===== config.mk =====
export PLATFORM = ihp-sg13g2
export DESIGN_NAME = alu_result_buf_flat
export DESIGN_NICKNAME = d
export VERILOG_FILES = /design/src/rtl/alu_result_buf_if.sv /design/src/rtl/alu_result_buf.sv /design/src/flat_wrapper.sv
export SDC_FILE = /design/constraint.sdc
export NUM_CORES = 1
export LEC_CHECK = 0
export BUFFER_PORTS_ARGS = -buffer_cell sg13g2_buf_2
export CAP_MARGIN = 20
export CORE_ASPECT_RATIO = 0.7
export CORE_MARGIN = 25
export CORE_UTILIZATION = 30
export CTS_CLUSTER_SIZE = 5
export DETAILED_ROUTE_END_ITERATION = 8
export GPL_ROUTABILITY_DRIVEN = 0
export PLACE_DENSITY = 0.57
export SYNTH_ARGS = -nofsm -noshare
export SYNTH_HDL_FRONTEND = slang
export SYNTH_SLANG_ARGS = --single-unit
export TNS_END_PERCENT = 5

===== constraint.sdc =====
create_clock -name clk -period 2.6 [get_ports clk]
set_input_delay 0.52 -clock clk [delete_from_list [all_inputs] [get_ports clk]]
set_output_delay 0.52 -clock clk [all_outputs]
set_load 0.01 [all_outputs]

===== src/rtl/alu_result_buf_if.sv =====
// Handshake bundle between the right-shift unit, the result buffer and the writeback consumer.
// par_flag exists only when RESULT_PARITY_EN is defined.
interface alu_result_buf_if #(
  parameter int WIDTH = 32
);
  logic             in_valid;
  logic             in_ready;
  logic [WIDTH-1:0] data_in;
  logic             flush;
  logic             out_valid;
  logic             out_ready;
  logic [WIDTH-1:0] data_out;
  logic             zero_flag;
  logic             neg_flag;
`ifdef RESULT_PARITY_EN
  logic             par_flag;

  modport master (
    output in_valid, data_in, flush, out_ready,
    input  in_ready, out_valid, data_out, zero_flag, neg_flag, par_flag
  );

  modport slave (
    input  in_valid, data_in, flush, out_ready,
    output in_ready, out_valid, data_out, zero_flag, neg_flag, par_flag
  );
`else
  modport master (
    output in_valid, data_in, flush, out_ready,
    input  in_ready, out_valid, data_out, zero_flag, neg_flag
  );

  modport slave (
    input  in_valid, data_in, flush, out_ready,
    output in_ready, out_valid, data_out, zero_flag, neg_flag
  );
`endif
endinterface


===== src/rtl/alu_result_buf.sv =====
// Two-entry result FIFO behind the ALU right-shift unit, with per-entry zero/neg flags.
// Optional parity flag per entry when RESULT_PARITY_EN is defined.
module alu_result_buf #(
  parameter int WIDTH = 32,
  parameter int CNT_W = 16
) (
  input  logic             clk,
  input  logic             rst,
  alu_result_buf_if.slave  bus,
  output logic [CNT_W-1:0] result_count
);

  typedef struct packed {
    logic [WIDTH-1:0] data;
    logic             zero;
    logic             neg;
`ifdef RESULT_PARITY_EN
    logic             par;
`endif
  } entry_t;

  // Flags are fixed at push time so the output side never recomputes them.
  function automatic entry_t make_entry(input logic signed [WIDTH-1:0] d);
    entry_t e;
    e.data = d;
    e.zero = (d == '0);
    e.neg  = (d < 0);
`ifdef RESULT_PARITY_EN
    e.par  = ^d;
`endif
    return e;
  endfunction

  entry_t           mem_q [2];
  entry_t           head_q, head_d;
  entry_t           new_entry;
  logic [1:0]       count_q, count_d;
  logic             wr_ptr_q, wr_ptr_d;
  logic             rd_ptr_q, rd_ptr_d;
  logic             valid_q, valid_d;
  logic [CNT_W-1:0] cnt_q, cnt_d;
  logic             in_ready;
  logic             push;
  logic             pop;

  assign new_entry = make_entry(bus.data_in);
  assign in_ready  = (count_q < 2'd2) && !bus.flush;
  assign push      = bus.in_valid && in_ready;
  assign pop       = valid_q && bus.out_ready;

  always_comb begin
    count_d  = count_q;
    wr_ptr_d = wr_ptr_q;
    rd_ptr_d = rd_ptr_q;
    valid_d  = valid_q;
    head_d   = head_q;
    cnt_d    = cnt_q;
    if (bus.flush) begin
      count_d  = 2'd0;
      wr_ptr_d = 1'b0;
      rd_ptr_d = 1'b0;
      valid_d  = 1'b0;
    end else begin
      if (push) wr_ptr_d = ~wr_ptr_q;
      if (pop) begin
        rd_ptr_d = ~rd_ptr_q;
        cnt_d    = cnt_q + {{(CNT_W-1){1'b0}}, 1'b1};
      end
      case ({push, pop})
        2'b10:   count_d = count_q + 2'd1;
        2'b01:   count_d = count_q - 2'd1;
        default: count_d = count_q;
      endcase
      // Head register tracks the entry at the read pointer; it holds when the FIFO drains.
      if (push && (count_q == 2'd0 || pop)) begin
        head_d = new_entry;
      end else if (pop && count_q == 2'd2) begin
        head_d = mem_q[~rd_ptr_q];
      end
      valid_d = (count_d != 2'd0);
    end
  end

  always_ff @(posedge clk) begin
    if (rst) begin
      count_q  <= 2'd0;
      wr_ptr_q <= 1'b0;
      rd_ptr_q <= 1'b0;
      valid_q  <= 1'b0;
      head_q   <= '0;
      cnt_q    <= '0;
    end else begin
      count_q  <= count_d;
      wr_ptr_q <= wr_ptr_d;
      rd_ptr_q <= rd_ptr_d;
      valid_q  <= valid_d;
      head_q   <= head_d;
      cnt_q    <= cnt_d;
    end
  end

  // Storage contents are don't-care after reset; only pointers and occupancy matter.
  always_ff @(posedge clk) begin
    if (!rst && push) begin
      mem_q[wr_ptr_q] <= new_entry;
    end
  end

  assign bus.in_ready  = in_ready;
  assign bus.out_valid = valid_q;
  assign bus.data_out  = head_q.data;
  assign bus.zero_flag = head_q.zero;
  assign bus.neg_flag  = head_q.neg;
`ifdef RESULT_PARITY_EN
  assign bus.par_flag  = head_q.par;
`endif
  assign result_count  = cnt_q;

endmodule


===== src/flat_wrapper.sv =====
// flat-port wrapper written by rule: the top's interface ports become plain ports
module alu_result_buf_flat 
#(
  parameter int WIDTH = 32,
  parameter int CNT_W = 16
)
  (clk, rst, result_count, bus_in_valid, bus_data_in, bus_flush, bus_out_ready, bus_in_ready, bus_out_valid, bus_data_out, bus_zero_flag, bus_neg_flag);
  alu_result_buf_if #(.WIDTH(WIDTH)) bus_i ();
  input  logic clk;
  input  logic rst;
  output logic [CNT_W-1:0] result_count;
  input wire logic [$bits(bus_i.in_valid)-1:0] bus_in_valid;
  input wire logic [$bits(bus_i.data_in)-1:0] bus_data_in;
  input wire logic [$bits(bus_i.flush)-1:0] bus_flush;
  input wire logic [$bits(bus_i.out_ready)-1:0] bus_out_ready;
  output wire logic [$bits(bus_i.in_ready)-1:0] bus_in_ready;
  output wire logic [$bits(bus_i.out_valid)-1:0] bus_out_valid;
  output wire logic [$bits(bus_i.data_out)-1:0] bus_data_out;
  output wire logic [$bits(bus_i.zero_flag)-1:0] bus_zero_flag;
  output wire logic [$bits(bus_i.neg_flag)-1:0] bus_neg_flag;
  assign bus_i.in_valid = bus_in_valid;
  assign bus_i.data_in = bus_data_in;
  assign bus_i.flush = bus_flush;
  assign bus_i.out_ready = bus_out_ready;
  assign bus_in_ready = bus_i.in_ready;
  assign bus_out_valid = bus_i.out_valid;
  assign bus_data_out = bus_i.data_out;
  assign bus_zero_flag = bus_i.zero_flag;
  assign bus_neg_flag = bus_i.neg_flag;
  alu_result_buf #(.WIDTH(WIDTH), .CNT_W(CNT_W)) u_core (.clk(clk), .rst(rst), .bus(bus_i), .result_count(result_count));
endmodule

==> results of run 1 <==
==> critical path, cell delays in order, from the launching register on <==
cell and delay [ps]:
dfrbpq_1 220, nand2b_2 150, nor2_1 280, and2_1 240, buf_1 180, buf_1 230
a21oi_1 120, o21ai_1 90
==> area by class of cell <==
cell class / instances / share of cell area
clock inverter: 8 / 0.003194
tie: 120 / 0.06388
multi-input combinational: 360 / 0.3018
inverter: 5 / 0.001996
timing repair buffer: 142 / 0.08757
clock buffer: 49 / 0.1103
sequential: 120 / 0.4312
==> layout by cell type (no fill, tap or decap), types with 2 or more instances in the layout <==
cell and instances:
xnor2_1 9, buf_16 16, nand2b_2 2, o21ai_1 34
nor4_1 11, a22oi_1 32, nor2b_1 2, and2_1 4
buf_2 90, a21oi_1 38, inv_1 13, buf_1 52
or2_1 5, nor3_1 2, nand2b_1 32, nand3b_1 32
or3_1 2, buf_8 33, mux2_1 66, nor2_1 23
xor2_1 8, tiehi 120, nand2_1 39, dfrbpq_1 120
nand4_1 9, nand3_1 3
==> where the power goes <==
group          switching, mW  internal [mW]  total [mW]
Clock                  0.729           1.83        2.56
Combinational          0.209          0.218       0.427
Sequential            0.0863           2.83        2.92
Total                   1.02           4.88        5.91
==> metal layers <==
metal	vias up	GRT usage
Metal1	2386	-
Metal2	1994	0.1116
Metal3	33	0.1024
Metal4	0	0
Metal5	-	0
==> registers in the layout, indices dropped and copies added (netlist names) <==
| signal | flops |
|---|---|
| u_core.count_q | 2 |
| u_core.mem_q | 66 |
| u_core.bus.neg_flag | 1 |
| u_core.result_count | 16 |
| u_core.bus.zero_flag | 1 |
| u_core.bus.out_valid | 1 |
| u_core.wr_ptr_q | 1 |
| u_core.bus.data_out | 31 |
| u_core.rd_ptr_q | 1 |
==> stage by stage <==
stage	util	hold slack [ps]	worst slack, ps	cells
6_report	0.4048	293.5	960.7	804
5_1_grt	0.4048	307.4	752.3	804
4_1_cts	0.4048	298.4	953.6	804
3_5_place_dp	0.3589	290.7	648.6	747
3_3_place_gp	0.3589	287.4	661.5	747
2_1_floorplan	-	297.0	1159	654
==> cell families (layout without fill, tap and decap cells) <==
family,after synthesis,count (layout),synth area share
buffers and inverters,54,204,0.04588
xor gates and xnor gates,17,17,0.02354
AOI/OAI and AO/OA,107,107,0.09943
muxes,66,66,0.1143
DFF,120,120,0.5609
other,1,120,0.0006925
and+or+nand+nor,170,170,0.1553
==> worst paths after layout <==
kind,startpoint,to,slack (ps)
max reg2reg,u_core.count_q[1]$_SDFF_PP0_,u_core.bus.data_out[24]$_SDFFE_PP0P_,960
min reg2reg,u_core.bus.data_out[5]$_SDFFE_PP0P_,u_core.bus.data_out[5]$_SDFFE_PP0P_,290
max,u_core.count_q[1]$_SDFF_PP0_,u_core.bus.data_out[24]$_SDFFE_PP0P_,960
min,u_core.bus.data_out[5]$_SDFFE_PP0P_,u_core.bus.data_out[5]$_SDFFE_PP0P_,290
==> cell usage after synthesis, drive strengths merged <==
cell type	n
a21o	1
a21oi	39
a221oi	1
a22oi	32
and2	4
buf	49
dfrbpq	120
inv	5
mux2	66
nand2	40
nand2b	34
nand3	3
nand3b	32
nand4	9
nor2	23
nor2b	2
nor3	3
nor4	12
o21ai	34
or2	5
or3	2
or4	1
tiehi	1
xnor2	9
xor2	8
==> results.json, run 1 <==
{
  "outcome": "finished, violations left",
  "violations": "fanout limit",
  "yosys_register_bits": 120,
  "fin_skew_ps": 8.003,
  "placeableCoreArea_mm2": 0.03368,
  "grtUsageTotal": 0.05338,
  "tns_ps": 0,
  "clock_sinks": 120,
  "syn_area_mm2": 0.01048,
  "die_x_um": 273.4,
  "placed_cell_area_mm2": 0.01209,
  "die_y_um": 206.4,
  "cts_setup_buffers": 0,
  "grt_max_degree": 17,
  "multiInputGateArea_mm2": 0.004115,
  "insertion_delay_ps": 370,
  "io_buffers": 88,
  "seq_area_frac_synth": 0.5609,
  "clockRootBuffer": "buf_8",
  "die_area_mm2": 0.05643,
  "synth.distinct_cells": 33,
  "dr.first_iter.drc_count": 153,
  "critical_path_required_ps": 2840,
  "ys_top_cells_by_area": "dfrbpq_1 (56%), mux2_1 (11%), nand3b_1 (3.9%)",
  "worst_pin_slew_ps": 554.5,
  "wl_metal3_um": 11330,
  "antenna_left": 0,
  "critPathMaxFanout": 8,
  "cp-start-kind": "flip-flop",
  "synthCells": 535,
  "antenna_found_initial": 0,
  "cts_tree": "done",
  "core.rowCount": 40,
  "total_power_mw": 5.906,
  "cts_hold_buf": 0,
  "clk_pin_slew_ps": 20,
  "clockBufferDepth": 3,
  "cap_violations": 0,
  "wl_metal4_um": 89,
  "critPathKind": "reg -> reg",
  "floorplan.initialDensity": 0.3113,
  "hold_viol": 0,
  "rsz0062_at_grt": "false",
  "clock.fmax_ghz": 0.6100,
  "grt_pass1_vias": 4803,
  "h-tree-depth": 5,
  "grt_first_pass_wirelength_um": 33770,
  "yosysTopAreaCell": "dfrbpq_1",
  "drtPass1Iterations": 4,
  "final_area_mm2": 0.01363,
  "avgSynthCellArea_um2": 19.59,
  "synth_top_area_frac": 0.5609,
  "ys_warn_count": 1,
  "syn_to_final_growth_pct": 30.07,
  "wire_per_inst_um": 27.87,
  "antenna_cells": 0,
  "grt-ovfl-total": 0,
  "leakage_nw": 1333,
  "vias": 4413,
  "fanout_violations": 1,
  "nets": 835,
  "wl_metal2_um": 10990,
  "tap_cells": 0,
  "reg2reg_depth": 7,
  "wl_um": 22410,
  "hold_depth": 2,
  "power.density_mw_per_mm2": 433.2,
  "top_layer": "Metal4",
  "fin_crit_ps": 1639,
  "num-fill-cells": 2078,
  "drive_above_1_share": 0.1803,
  "drc": 0,
  "ir_drop_mv": 4.524,
  "cp-end-kind": "flip-flop",
  "arrival_ps": 1880,
  "post_drt_via_cell_ratio": 5.489,
  "hpwl_um": 17070,
  "maxSlewViolCount": 0,
  "min_path_type": "reg -> reg",
  "cts-buffers-inserted": 49,
  "ios": 89,
  "post_cts_resized": 0,
  "regArea_mm2": 0.005879,
  "finalCritPeriodShare": 0.6305,
  "setup_viol": 0,
  "slew_headroom": 0.7789
}
Power figures use the tool's default switching activity.
==> inputs of run 2 (changes only) <==
==> constraint.sdc (replaced) <==
create_clock -name clk -period 1.67 [get_ports clk]
set_input_delay 0.334 -clock clk [delete_from_list [all_inputs] [get_ports clk]]
set_output_delay 0.334 -clock clk [all_outputs]
set_load 0.01 [all_outputs]
==> results.json, run 2 (same netlist as run 1, synthesis figures left out) <==
{
  "clock.fmax_ghz": 0.7054,
  "crit_top_cell": "buf_1",
  "vias": 4441,
  "syn_to_final_growth_pct": 31.26,
  "cp-start-kind": "flip-flop",
  "setup_viol": 0,
  "cts_setup_buffers": 0,
  "grt_pass1_vias": 4866,
  "rsz0062_at_grt": "false",
  "worst_pin_slew_ps": 318.5,
  "drc": 0,
  "wl_um": 22030,
  "grtUsageTotal": 0.05233,
  "fin_skew_ps": 3.840,
  "clockRootBuffer": "buf_8",
  "cp-startpoint": "u_core.count_q[1]$_SDFF_PP0_",
  "r2r-start": "u_core.count_q[1]$_SDFF_PP0_",
  "hold_viol": 0,
  "antenna_left": 0,
  "arrival_ps": 1650,
  "violations": "fanout limit",
  "layout.cells.non_filler": 812,
  "placed_cells": 755,
  "clockBufferDepth": 3,
  "die_area_mm2": 0.05643,
  "cp_slowest_cell": "buf_1",
  "cp-end-kind": "flip-flop",
  "cts_hold_buf": 0,
  "hold_slack_ps": 189.7,
  "largest_reg_flops": 66,
  "cts-buffers-inserted": 49,
  "post-place-ws_ps": 141.8,
  "nets": 843,
  "slew_headroom": 0.8730,
  "outcome": "finished, violations left",
  "wire_per_inst_um": 27.13,
  "finalCritPeriodShare": 0.8489,
  "critical_path_required_ps": 1910,
  "h-tree-depth": 5,
  "io_buffers": 88,
  "grt_max_degree": 17,
  "top_register": "u_core.mem_q",
  "insertion_delay_ps": 370,
  "tns_ps": 0,
  "drive_above_1_share": 0.1933,
  "critPathMaxFanout": 8,
  "grt-ovfl-total": 0,
  "min_path_type": "in -> reg",
  "leakage_nw": 1325,
  "clk_pin_slew_ps": 20,
  "maxSlewViolCount": 0,
  "power.density_mw_per_mm2": 666.9,
  "hpwl_um": 16770,
  "final_area_mm2": 0.01376,
  "worst_slack_ps": 252.3,
  "placeableCoreArea_mm2": 0.03368,
  "grt_first_pass_wirelength_um": 33180,
  "ios": 89,
  "dr.first_iter.drc_count": 179,
  "post_drt_via_cell_ratio": 5.469,
  "post_cts_resized": 0,
  "fin_crit_ps": 1418,
  "die_x_um": 273.4,
  "cap_violations": 0,
  "mostFrequentLayoutCells": "dfrbpq_1 (120), tiehi (120), buf_2 (97)",
  "path_cells": "nand2b_2 -> nor2_1 -> buf_1 -> buf_1 -> a22oi_1 -> a21oi_1 -> o21ai_1",
  "antenna_found_initial": 0,
  "tap_cells": 0,
  "core.rowCount": 40,
  "placed_cell_area_mm2": 0.01221,
  "clock_sinks": 120,
  "die_y_um": 206.4,
  "critPathKind": "reg -> reg",
  "cts_tree": "done",
  "fanout_violations": 1,
  "ir_drop_mv": 9.291,
  "antenna_cells": 0,
  "drtPass1Iterations": 4,
  "floorplan.initialDensity": 0.3113,
  "min_from": "bus_data_in[21]",
  "crit_path_max_incr_delay_ps": 240
}
run 2: cell count changes in the layout (fill, tap and decap cells not counted):
cell   change
buf_1      -4
buf_8      +2
buf_4      +3
buf_2      +7
run 2: report_power, final:
group          switching (mW)  total [mW]  internal (mW)
sequential              0.131        4.54           4.41
clock                    1.11        3.96           2.85
combinational           0.328       0.678          0.351
total                    1.57        9.18           7.61
run 2: layer usage:
| layer | part of all wire | GRT usage | vias up | routed length, µm |
|---|---|---|---|---|
| Metal4 | 0.011 | 0 | 0 | 243 |
| Metal1 | - | - | 2412 | - |
| Metal3 | 0.51 | 0.09913 | 39 | 11190 |
| Metal2 | 0.48 | 0.1109 | 1990 | 10590 |
| Metal5 | 0 | 0 | - | 0 |
run 2: stage by stage:
step,utilization,total power [mW]
final,0.4086,9.176
after detailed placement,0.3626,5.242
after global placement,0.3626,5.238
after global routing,0.4086,9.485
after CTS,0.4086,9.234
after floorplan,-,5.005
run 2: layout make-up:
type | instances | area, µm²
clock buffer | 49 | 1504
clock inverter | 8 | 43.55
fill | 2081 | 19920
inverter | 5 | 27.22
multi-input combinational | 360 | 4115
sequential | 120 | 5879
tie | 120 | 870.9
timing repair buffer | 150 | 1319
run 2: critical path, delay by kind of cell (launching register included):
kind                   cells  cell delay [ps]
buffers and inverters      2              470
AOI/OAI and AO/OA          3              320
and+or+nand+nor            2              280
DFF                        1              210
run 2: final timing paths:
kind	end	slack [ps]	cells past startpoint
worst max register to register	u_core.bus.data_out[24]$_SDFFE_PP0P_	250	7
worst max-delay path	u_core.bus.data_out[24]$_SDFFE_PP0P_	250	7
worst min register to register	u_core.bus.data_out[29]$_SDFFE_PP0P_	290	2
worst min-delay path	u_core.mem_q[0][23]$_DFFE_PP_	190	2
